### config.mk
export PLATFORM = ihp-sg13g2
export DESIGN_NAME = biu_rsp_fifo
export DESIGN_NICKNAME = d
export VERILOG_FILES = /design/src/rtl/biu_pkg.sv /design/src/rtl/biu_rsp_fifo.sv
export SDC_FILE = /design/constraint.sdc
export NUM_CORES = 1
export LEC_CHECK = 0
export ABC_AREA = 0
export BUFFER_PORTS_ARGS = -buffer_cell sg13g2_buf_2
export CAP_MARGIN = 20
export CORE_MARGIN = 20
export CORE_UTILIZATION = 40
export CTS_BUF_LIST = sg13g2_buf_4
export DETAILED_ROUTE_END_ITERATION = 16
export HOLD_SLACK_MARGIN = 0.15
export PLACE_DENSITY = 0.69
export SLEW_MARGIN = 20
export SYNTH_ARGS = -nofsm -noshare
export SYNTH_HDL_FRONTEND = slang
export SYNTH_SLANG_ARGS = --single-unit
### constraint.sdc
create_clock -name clk -period 11.65 [get_ports clk]
set_input_delay 1.165 -clock clk [delete_from_list [all_inputs] [get_ports clk]]
set_output_delay 1.165 -clock clk [all_outputs]
set_load 0.02 [all_outputs]
### src/rtl/biu_pkg.sv
// Shared Bus Interface Unit constants and types, used by the response FIFO and width converters.
package biu_pkg;

    localparam int unsigned BIU_RSP_DATA_WIDTH = 128;
    localparam int unsigned BIU_ID_DATA_WIDTH  = 32;

    typedef logic [BIU_RSP_DATA_WIDTH-1:0] biu_rsp_data_t;

endpackage

### src/rtl/biu_rsp_fifo.sv
// First-word-fall-through response buffer between the bus side and the response width converter.
// Flags and count come only from registered pointers, so no combinational path crosses the FIFO.
module biu_rsp_fifo
    import biu_pkg::*;
#(
    parameter int unsigned DATA_WIDTH = BIU_RSP_DATA_WIDTH,
    parameter int unsigned DEPTH      = 4,
    parameter int unsigned CNT_WIDTH  = $clog2(DEPTH) + 1
) (
    input  logic                  clk,
    input  logic                  rst,
    input  logic                  flush,
    input  logic                  bus_rsp_valid,
    output logic                  bus_rsp_ready,
    input  logic [DATA_WIDTH-1:0] bus_rsp_rdata,
    output logic                  fifo_rsp_valid,
    input  logic                  fifo_rsp_ready,
    output logic [DATA_WIDTH-1:0] fifo_rsp_rdata,
    output logic [CNT_WIDTH-1:0]  fifo_count
);

    localparam int unsigned AW = CNT_WIDTH - 1;

    logic [DATA_WIDTH-1:0] mem_q [DEPTH];
    logic [DATA_WIDTH-1:0] mem_d [DEPTH];
    logic [CNT_WIDTH-1:0]  wr_ptr_q, wr_ptr_d;
    logic [CNT_WIDTH-1:0]  rd_ptr_q, rd_ptr_d;
    logic                  empty, full, push, pop;

    // Pointers carry an extra wrap bit so full and empty are distinguishable.
    assign empty = (wr_ptr_q == rd_ptr_q);
    assign full  = (wr_ptr_q[AW-1:0] == rd_ptr_q[AW-1:0]) && (wr_ptr_q[AW] != rd_ptr_q[AW]);

    assign push = bus_rsp_valid & ~full;
    assign pop  = fifo_rsp_ready & ~empty;

    assign bus_rsp_ready  = ~full;
    assign fifo_rsp_valid = ~empty;
    assign fifo_rsp_rdata = mem_q[rd_ptr_q[AW-1:0]];
    assign fifo_count     = wr_ptr_q - rd_ptr_q;

    always_comb begin
        mem_d    = mem_q;
        wr_ptr_d = wr_ptr_q;
        rd_ptr_d = rd_ptr_q;
        if (flush) begin
            // Storage is left intact; only the pointers are discarded.
            wr_ptr_d = '0;
            rd_ptr_d = '0;
        end else begin
            if (push) begin
                mem_d[wr_ptr_q[AW-1:0]] = bus_rsp_rdata;
                wr_ptr_d                = wr_ptr_q + CNT_WIDTH'(1);
            end
            if (pop) begin
                rd_ptr_d = rd_ptr_q + CNT_WIDTH'(1);
            end
        end
    end

    always_ff @(posedge clk or posedge rst) begin
        if (rst) begin
            wr_ptr_q <= '0;
            rd_ptr_q <= '0;
            for (int unsigned i = 0; i < DEPTH; i++) begin
                mem_q[i] <= '0;
            end
        end else begin
            wr_ptr_q <= wr_ptr_d;
            rd_ptr_q <= rd_ptr_d;
            mem_q    <= mem_d;
        end
    end

endmodule
-- Word level (Yosys, flattened, before mapping)
Index checks and enable logic that the tools add are counted.
- register bits after elaboration: 518
- bits in latches: 0
- bits in writable memories: 0
- memory bits (read-only): 0
- bits of input ports: 133
- logic and storage cells: 37
- memories: 0
- $add $sub $neg: 3
- multipliers: 0
- div/mod/pow operators: 0
- $lt $le $gt $ge: 3
- equality and inequality tests: 3
- shift-type cells: 0
- mux-type cells: 10
- bitwise operators: 7
- reductions and logical operators: 5
- operator list (cell ; number):
    bitwise mux 512 bit ; 1
    2-to-1 mux 128 bit ; 3
    binary-select mux 128 bit (select 2 bit) ; 1
    demux 128 bit (select 2 bit) ; 1
    2-to-1 mux 3 bit ; 4
    adder 3 x 1 -> 3 bit (second input constant) ; 2
    >= comparator 3 bit (second input constant) ; 2
    inverter 2 -> 3 bit ; 2
    nonzero test 2 bit ; 2
    equality test 3 bit ; 1
    less-than comparator 3 x 1 -> 1 bit (second input constant) ; 1
    inverter 1 bit ; 3
    subtractor 3 bit ; 1
    AND 1 bit ; 2
    equality test 2 bit ; 1
    logical AND 1 bit ; 2
    AND reduction 2 bit ; 1
    != test 1 bit ; 1

-- Depth between registers and ports, before layout
Gate-level depths: netlist (run 1).
- depth after elaboration: 6
- gate-level depth with buffers: 10

-- Worst setup path after synthesis (run 1)
OpenSTA, ideal clock, no wires.
- path type: register to output
- start: register rd_ptr_q[1]
- end: output port fifo_rsp_rdata[49]
- data arrival time: 1.098 ns
- data required time: 10.485 ns
- slack: 9.387 ns
- cell stages (with the launch flop): 5
- path buffers: 3
- cell sequence: dfrbpq_1 -> buf_2 -> buf_1 -> buf_1 -> mux4_1
- word-level cells in the longest chain between the ends: 4
- RTL lines (what ; line ; RTL):
    start: declaration ; biu_rsp_fifo.sv:27 ; logic [CNT_WIDTH-1:0] rd_ptr_q, rd_ptr_d;
    start signal: assignment ; biu_rsp_fifo.sv:70 ; rd_ptr_q <= rd_ptr_d;
    inverter 2 -> 3 bit (implied by the code) ; biu_rsp_fifo.sv:39 ; assign fifo_rsp_rdata = mem_q[rd_ptr_q[AW-1:0]];
    binary-select mux 128 bit (select 2 bit) ; biu_rsp_fifo.sv:39 ;
    2-to-1 mux 128 bit (implied by the code) (2 in a row) ; biu_rsp_fifo.sv:39 ;
    end: declaration ; biu_rsp_fifo.sv:18 ; output logic [DATA_WIDTH-1:0] fifo_rsp_rdata,
No other way between the ends. The select of a mux whose other input is x is not followed.

-- Worst setup path after layout (run 1)
- start: register rd_ptr_q[1]
- end: output port fifo_rsp_rdata[62]
Same word-level chain as after synthesis.

==> qor.yml, run 1 <==
synth:
  synth_top_area_cell: "dfrbpq_1"
  netlist_top_cells_area: "dfrbpq_1, mux2_1, mux4_1, buf_16, buf_8"
  syn-instance-count: 1314
  synth_fp_nets: 1447
  synth_area_mm2: 0.0425
  avgSynthCellArea_um2: 32.3
  ys_ff_latch: 518
  yosys.area.top_type_share_pct: 59.7
  yosysWarnings: 1
  ys_types: 28
  seq_area_frac_synth_pct: 59.7
die:
  tap_cells: 0
  die-area_mm2: 0.134
  chipWidth_um: 366
  std_cell_rows: 85
  initial_core_util_pct: 40.7
  die_height_um: 366
  core-area_mm2: 0.105
  ioPinCount: 266
global_routing:
  grt_overflow: 0
  grt_pass1_wl_um: 114000
  gr-usage-all-layers_pct: 7.32
  antenna_found_initial: 0
  grt_pass1_vias: 14800
  grt_max_degree: 17
clock_tree:
  path_clk_slew_ps: 50
  ctsResizeCount: 0
  clock_latency_ps: 530
  cts_post_setup_buffers_inserted: 0
  cts_tree: "built"
  htreeDepth: 4
  clock_sinks: 518
  clockRootBuffer: "buf_4"
  hold_buffers: 0
  cts_buffer_depth: 3
  cts_made_buffers: 109
layout:
  mostFrequentLayoutCell: "dfrbpq_1"
  final_nets: 1934
  fill_cells: 5731
  n_antenna_cell: 0
  most-common-layout-cells: "dfrbpq_1, mux2_1, buf_2"
  final_cell_count_no_fill: 1863
  area_growth_pct: 8.37
  layout-drive-gt1-share_pct: 21.6
detailed_routing:
  routed_wl_um: 75500
  drc: 0
  via_per_inst: 6.84
  drt_iter0_drc: 429
  dr.pass1.iters: 4
  wl_per_cell_um: 40.5
  postRouteAntennaNets: 0
  vias: 12700
pwr:
  powerDensity_mw_per_mm2: 99.3
  p_int_mw: 3.69
  switching_share_pct: 19.2
  p_comb_share_pct: 15.2
  p_seq_share_pct: 66.8
  vdd_drop_max_mv: 0.896
  power_switching_uw: 878
  p_clk_share_pct: 18.0
  p_leak_nw: 3990
critical_path:
  crit_arrival_ps: 3440
  end_kind: "primary output"
  crit_type: "reg2out"
  cp_max_fo: 8
  required_ps: 10490
  startpoint_type: "register"
timing:
  hold_violations: 0
  max_slew_margin_pct: 56.1
  fin_crit_sh_pct: 39.5
  setup_viol: 0
  clock.fmax_mhz: 217
  skew_ps: 21.0
  min_period_ps: 4600
  drv_fanout: 1
  worst_pin_slew_ps: 1100
  tns_ps: 0
  rsz0062_at_grt: "no"
  drv_slew: 0
placement:
  numPortBuffers: 265
  place_inst: 1690
  gp_congestion: 0.535
  dpl.hpwl_um: 56500
run_status:
  violations: "max-fanout violations"
  outcome: "finished, violations left"
flow_run:
  maxCapViolCount: 0
worst_hold_path:
  hp-class: "reg2reg"
==> per-stage QoR <==
step	instance area, µm²	setup slack (ps)	power [mW]	util (%)	hold slack [ps]
2_1_floorplan	42500	1580	3.61	-	299
3_3_place_gp	44000	7650	3.77	42.1	308
3_5_place_dp	44000	7550	3.79	42.1	309
4_1_cts	46100	6950	4.60	44.1	321
5_1_grt	46100	6710	4.74	44.1	325
6_report	46100	7050	4.57	44.1	318
==> power by group through the flow <==
stage	Combinational, mW	Sequential, mW	Clock, mW
floorplan	0.495	3.12	0
global placement	0.692	3.08	0
detailed placement	0.701	3.09	0
CTS	0.708	3.06	0.830
global route	0.751	3.08	0.904
finish	0.694	3.06	0.823
==> worst paths after layout <==
| kind | start | to | slack (ps) | depth (start not counted) |
|---|---|---|---|---|
| max in group asynchronous | rst | mem_q[253] | 8370 | 12 |
| worst max-delay path | rd_ptr_q[1] | fifo_rsp_rdata[62] | 7050 | 9 |
| worst max register to register | wr_ptr_q[0] | mem_q[63] | 8870 | 12 |
| worst min register to register | mem_q[366] | mem_q[366] | 320 | 1 |
| min in group asynchronous | rst | mem_q[177] | 980 | 2 |
| worst min-delay path | mem_q[366] | mem_q[366] | 320 | 1 |
==> sequential cells by signal, summed over array words and instances, names as in the netlist <==
name      cells
mem_q       512
rd_ptr_q      3
wr_ptr_q      3
==> routing by layer <==
metal / global-route usage [%] / wire [µm] / up-vias
Metal5: 0 / 2 / -
Metal2: 17.3 / 39400 / 6158
Metal3: 12.4 / 35700 / 61
Metal4: 0 / 423 / 2
Metal1: - / - / 6517
==> synth_stat cells <==
library cell	n
nor3_1	3
nor4_1	2
buf_8	11
nand2_1	5
and2_1	1
mux2_1	512
nor2_1	2
nand3_1	5
o21ai_1	5
a21oi_1	6
a221oi_1	1
nand4_1	2
mux4_1	128
nor2b_1	1
buf_4	13
xnor2_1	5
buf_2	17
or4_1	1
buf_16	36
nor3_2	1
buf_1	22
xor2_1	2
nand2b_1	2
nand3b_1	3
inv_4	2
inv_1	6
dfrbpq_1	518
or3_1	2
==> worst max-delay path, stage by stage, from the launching register on <==
cell and delay [ps]:
dfrbpq_1 200, buf_1 180, buf_1 320, buf_1 360, buf_1 330, buf_1 370, buf_1 320, buf_1 390
mux4_1 320, buf_2 110
==> logic make-up (layout without fill, tap and decap cells) <==
logic type,after synthesis,count (layout),share of synthesized area (%)
and+or+nand+nor,30,30,0.700
DFF,518,518,59.7
AOI/OAI and AO/OA,12,12,0.269
xor gates and xnor gates,7,7,0.239
muxes,640,640,33.3
buffers and inverters,107,656,5.76
==> cell type report <==
cell class                 instances  area (µm²)  share of cell area, %
clock inverter                    60         383                  0.831
sequential                       518       25400                   55.1
timing repair buffer             475        3930                   8.53
inverter                           8        54.4                  0.118
multi-input combinational        689       14700                   31.9
clock buffer                     113        1640                   3.56
Power figures use the tool's default switching activity.
==> inputs of run 2 (changes only) <==
Settings changed: PLACE_DENSITY 0.69 to 0.71.
Clock period 11.65 ns to 4 ns, I/O delays scaled along.
==> run 2 against run 1 <==
The flow still finishes with violations (max-fanout violations). Core utilization grew 2.0 points. Via count grew 5.1%. Clock skew rose by 2.0 ps.
==> qor.yml, run 2 (synthesis results as in run 1) <==
layout:
  n_antenna_cell: 0
  mostFrequentLayoutCell: "dfrbpq_1"
  largest_register_ffs: 512
  final_cell_area_mm2: 0.0482
  layout-drive-gt1-share_pct: 20.3
  final_nets: 2065
  most-common-layout-cells: "dfrbpq_1, mux2_1, buf_2"
  top_register: "mem_q"
  area_growth_pct: 13.4
  reg.largest.list: "mem_q: 512 flops, rd_ptr_q: 3 flops, wr_ptr_q: 3 flops"
die:
  ioPinCount: 266
  std_cell_rows: 85
  initial_core_util_pct: 40.7
  chipWidth_um: 366
  core-area_mm2: 0.105
  tap_cells: 0
  die-area_mm2: 0.134
  die_height_um: 366
critical_path:
  crit_type: "reg2out"
  reg2regPathDepth: 8
  r2r_start: "rd_ptr_q[1]"
  required_ps: 3600
  crit_family: "buffers and inverters"
  reg2reg_to: "mem_q[200]"
  rrSetupSlack_ps: 1650
  cp_max_fo: 8
  cpPeakStageDelay_ps: 410
  crit_chain: "buf_1 > buf_1 > buf_1 > buf_1 > mux4_1 > buf_2"
  crit_top_cell: "buf_1"
  crit_slowest_cell: "buf_1"
  crit_arrival_ps: 2660
  cp_num_buf_inv: 5
  end_kind: "primary output"
  startpoint_type: "register"
timing:
  fin_crit_sh_pct: 76.5
  drv_fanout: 1
  drv_slew: 0
  skew_ps: 23.0
  finalWorstSetupSlack_ps: 941
  clock.fmax_mhz: 327
  min_period_ps: 3060
  worst_pin_slew_ps: 622
  max_slew_margin_pct: 75.2
  hold_violations: 0
  setup_viol: 0
  tns_ps: 0
  rsz0062_at_grt: "no"
run_status:
  outcome: "finished, violations left"
  violations: "max-fanout violations"
placement:
  dpl_worst_slack_ps: 1450
  dpl_cell_area_mm2: 0.0440
  gp_congestion: 0.537
  dpl.hpwl_um: 57800
  numPortBuffers: 265
clock_tree:
  htreeDepth: 4
  path_clk_slew_ps: 50
  clock_latency_ps: 530
  cts_post_setup_buffers_inserted: 0
  cts_made_buffers: 109
  clockRootBuffer: "buf_4"
  cts_tree: "built"
  clock_sinks: 518
  cts_buffer_depth: 3
global_routing:
  grt_pass1_vias: 15400
  antenna_found_initial: 0
  grt_overflow: 0
  grt_pass1_wl_um: 119000
  gr-usage-all-layers_pct: 7.61
  grt_max_degree: 17
detailed_routing:
  vias: 13400
  dr_wl_metal4_um: 547
  drt-metal2-wl_um: 42300
  top_layer_used: "Metal4"
  wl_per_cell_um: 39.5
  routed_wl_um: 78700
  dr.pass1.iters: 4
  postRouteAntennaNets: 0
  drt_iter0_drc: 458
  drc: 0
  via_per_inst: 6.73
  dr_wl_metal3_um: 35800
pwr:
  vdd_drop_max_mv: 3.77
  powerDensity_mw_per_mm2: 278
  p_seq_share_pct: 66.4
  power_switching_mw: 2.60
  p_leak_nw: 3900
  p_total_mw: 13.4
  switching_share_pct: 19.4
  p_clk_share_pct: 17.8
  p_comb_share_pct: 15.7
  p_int_mw: 10.8
flow_run:
  maxCapViolCount: 0
worst_hold_path:
  hp-class: "in2async"
==> run 2: how the worst max path moves through the flow <==
stage,cells after the start,endpoint,startpoint
final,6,fifo_rsp_rdata[12],rd_ptr_q[1]
after global routing,6,fifo_rsp_rdata[12],rd_ptr_q[1]
after CTS,6,fifo_rsp_rdata[12],rd_ptr_q[1]
after detailed placement,6,fifo_rsp_rdata[12],rd_ptr_q[1]
after global placement,6,fifo_rsp_rdata[8],rd_ptr_q[1]
after floorplan,1,mem_q[0],rst
==> run 2: stage by stage <==
stage	instances	util (%)	hold WS [ps]
2_1_floorplan	1314	-	299
3_3_place_gp	1689	42.1	308
3_5_place_dp	1689	42.1	309
4_1_cts	1990	46.1	227
5_1_grt	1990	46.1	163
6_report	1990	46.1	274
==> run 2: metal layers <==
layer   up-vias  global-route usage [%]
Metal1     6790                       -
Metal2     6527                    18.6
Metal3       68                    12.4
Metal4        0                  0.0284
Metal5        -                       0
==> run 2: power by group through the flow <==
stage	Clock [mW]	Combinational, mW	Sequential (mW)
after floorplan	0	1.44	8.88
after global placement	0	2.02	8.96
after detailed placement	0	2.05	9.00
after CTS	2.43	2.15	8.92
final	2.39	2.11	8.91
after global routing	2.64	2.28	8.99
==> run 2: worst register-to-register path: cells and delay by family (launching register included) <==
kind | cells | stage delay (ps)
buf+inv | 4 | 870
flops | 1 | 270
simple gates | 2 | 650
mux | 1 | 190
xor+xnor | 1 | 240
==> run 2: cell type report <==
type	instances	area, µm²
multi-input cells	689	14700
flip-flops and latches	518	25400
repair buffers	606	6080
inverters	8	59.9
clock inverters	56	352
clock buffers	113	1640
fillers	5605	56400
==> run 2: repair_timing <==
action / in CTS / in global routing
hold endpoints to repair: 517 / 0
setup endpoints to repair: 0 / 0
hold buffers: 132 / 0
gates resized for setup: 0 / 0
==> inputs of run 3 (changes only) <==
Settings changed: ABC_AREA 0 to 1, PLACE_DENSITY 0.71 to 0.68.
Clock period 4 ns to 2.9 ns, I/O delays scaled along.
==> run 3 against run 2 <==
The run still ends with max-fanout violations unresolved. Worst hold slack better by 17 ps. Sequential cell count stayed put. Clock skew is 5.8 ps higher. Sequential share of layout area is 5.4 points lower. Largest power group unchanged. Count of clock-buffer cells in the layout stayed put. Critical endpoint is now fifo_rsp_rdata[72]. Critical path depth is 2 higher.
==> qor.yml, run 3 <==
run_status:
  outcome: "finished, violations left"
  violations: "max-fanout violations"
timing:
  min_period_ps: 2600
  drv_slew: 0
  drv_fanout: 1
  fin_crit_sh_pct: 89.8
  max_slew_margin_pct: 67.4
  tns_ps: 0
  setup_viol: 0
  clock.fmax_mhz: 384
  skew_ps: 28.8
  hold_violations: 0
  rsz0062_at_grt: "no"
  worst_pin_slew_ps: 817
critical_path:
  r2r_start: "rd_ptr_q[0]"
  crit_slowest_cell: "buf_1"
  crit_type: "reg2out"
  cp_num_buf_inv: 6
  crit_arrival_ps: 2310
  rrSetupSlack_ps: 710
  crit_chain: "buf_1 > buf_1 > buf_1 > buf_1 > buf_1 > a21oi_1 > a22oi_1 > buf_2"
  crit_family: "buffers and inverters"
  required_ps: 2610
  cpPeakStageDelay_ps: 270
  end_kind: "primary output"
  reg2regPathDepth: 8
  crit_top_cell: "buf_1"
  startpoint_type: "register"
  reg2reg_to: "mem_q[441]"
  cp_max_fo: 8
synth:
  yosysMostFrequentCell: "nand2_1"
  synth_top_cells_by_count: "nand2_1, dfrbpq_1, nand3_1"
  seq_area_frac_synth_pct: 52.8
  syn-instance-count: 3001
  yosys.area_share.simple_pct: 25.9
  yosys.area.top_type_share_pct: 52.8
  synth_area_mm2: 0.0481
  netlist_top_cells_area: "dfrbpq_1, nand2_1, nand3_1, a21oi_1, buf_16"
  yosysWarnings: 1
  synth_top_area_cell: "dfrbpq_1"
  synth.area.mux_share_pct: 0
  synth_xor_xnor_area_share_pct: 0.181
  ys_ff_latch: 518
  ys.flop_type: "dfrbpq_1"
  avgSynthCellArea_um2: 16.0
  synth_compound_area_share_pct: 10.3
  ys_types: 21
  synth_comb_area_leader: "simple AND/OR/NAND/NOR gates"
  synth_fp_nets: 3134
pwr:
  powerDensity_mw_per_mm2: 371
  vdd_drop_max_mv: 17.6
  p_leak_nw: 4290
  p_total_mw: 19.9
placement:
  gp_congestion: 0.518
  numPortBuffers: 265
  dpl.hpwl_um: 80300
  dpl_cell_area_mm2: 0.0496
worst_hold_path:
  min_from: "mem_q[132]"
  min_path_cells: 2
  hp-class: "reg2reg"
  hold-path-endpoint: "mem_q[132]"
die:
  initial_core_util_pct: 40.8
  ioPinCount: 266
  chipWidth_um: 387
  std_cell_rows: 90
  core-area_mm2: 0.118
  die-area_mm2: 0.149
  die_height_um: 387
  tap_cells: 0
global_routing:
  gr-usage-all-layers_pct: 9.21
  grt_pass1_vias: 23600
  grt_pass1_wl_um: 164000
  grt_overflow: 0
  antenna_found_initial: 1
  grt_max_degree: 17
clock_tree:
  cts_post_setup_buffers_inserted: 0
  cts_made_buffers: 110
  clock_latency_ps: 540
  clock_sinks: 518
  cts_buffer_depth: 3
  htreeDepth: 4
  cts_tree: "built"
  path_clk_slew_ps: 50
  clockRootBuffer: "buf_4"
layout:
  final_cell_area_mm2: 0.0537
  n_antenna_cell: 0
  mostFrequentLayoutCell: "nand2_1"
  reg.largest.list: "mem_q: 512 flops, rd_ptr_q: 3 flops, wr_ptr_q: 3 flops"
  layout-drive-gt1-share_pct: 14.2
  largest_register_ffs: 512
  fill_cells: 6941
  most-common-layout-cells: "nand2_1, dfrbpq_1, buf_1"
  final_nets: 3855
  top_register: "mem_q"
  area_growth_pct: 11.8
detailed_routing:
  drt-metal2-wl_um: 52300
  routed_wl_um: 107000
  dr.pass1.iters: 4
  wl_per_cell_um: 28.3
  dr_wl_metal3_um: 52200
  postRouteAntennaNets: 0
  dr_wl_metal4_um: 2270
  drt_iter0_drc: 1042
  vias: 22600
  drc: 0
  top_layer_used: "Metal5"
  via_per_inst: 5.99
flow_run:
  maxCapViolCount: 0
## run 3: cell types whose count changed in the layout (fill, tap and decap cells not counted), moves of 127 or more
cell	delta
buf_1	+214
o21ai_1	+128
inv_1	+127
nand3_1	+383
mux2_1	-512
a21oi_1	+252
a22oi_1	+128
nand2_1	+1063
mux4_1	-128
## run 3: worst max path at each step
| stage | startpoint | end | slack, ps | cells past startpoint |
|---|---|---|---|---|
| after floorplan | rst | mem_q[0] | 180 | 1 |
| after global placement | wr_ptr_q[1] | mem_q[441] | 650 | 7 |
| after detailed placement | wr_ptr_q[1] | mem_q[444] | 630 | 7 |
| after CTS | rd_ptr_q[0] | fifo_rsp_rdata[82] | 120 | 9 |
| after global routing | rd_ptr_q[0] | fifo_rsp_rdata[119] | 6 | 9 |
| final | rd_ptr_q[1] | fifo_rsp_rdata[72] | 300 | 8 |
## run 3: kinds of logic after synthesis
kind of cell | Yosys count
compound gates | 519
flops | 518
simple gates | 1567
xor+xnor | 6
buf+inv | 391
## run 3: area by class of cell
type	count	area, µm²	share of cell area, %
clock inverter	52	330	0.615
timing repair buffer	861	8150	15.2
sequential	518	25400	47.2
clock buffer	113	1640	3.05
multi-input combinational	2092	17500	32.5
inverter	139	762	1.42
## run 3: routing by layer
layer   track usage [%]  vias to the layer above
Metal5                0                        -
Metal3             16.4                      395
Metal1                -                    11800
Metal4           0.0253                        2
Metal2             20.8                    10400
## run 3: repair_timing
item,in CTS,in global routing
hold buffers,133,0
hold endpoints to repair,519,0
gates resized for setup,0,5
setup endpoints to repair,0,17
## run 3: stage by stage
step	std cells	setup slack, ps	utilization (%)	hold WS (ps)
final	3775	296	45.6	291
after detailed placement	3477	628	42.1	281
after floorplan	3001	181	-	267
after global placement	3477	651	42.1	277
after CTS	3775	121	45.6	234
after global routing	3775	6.07	45.6	167
## run 3: tightest hold or removal path, cell delays in order, from the launching register on
cell and delay (ps):
dfrbpq_1 190, nand2_2 40, o21ai_1 40
## run 3: power by group
part           total (mW)  internal, mW  switching [mW]
clock network        3.33          1.50            1.83
logic                3.70          1.51            2.20
registers            12.9          12.2           0.718
total                19.9          15.2            4.74
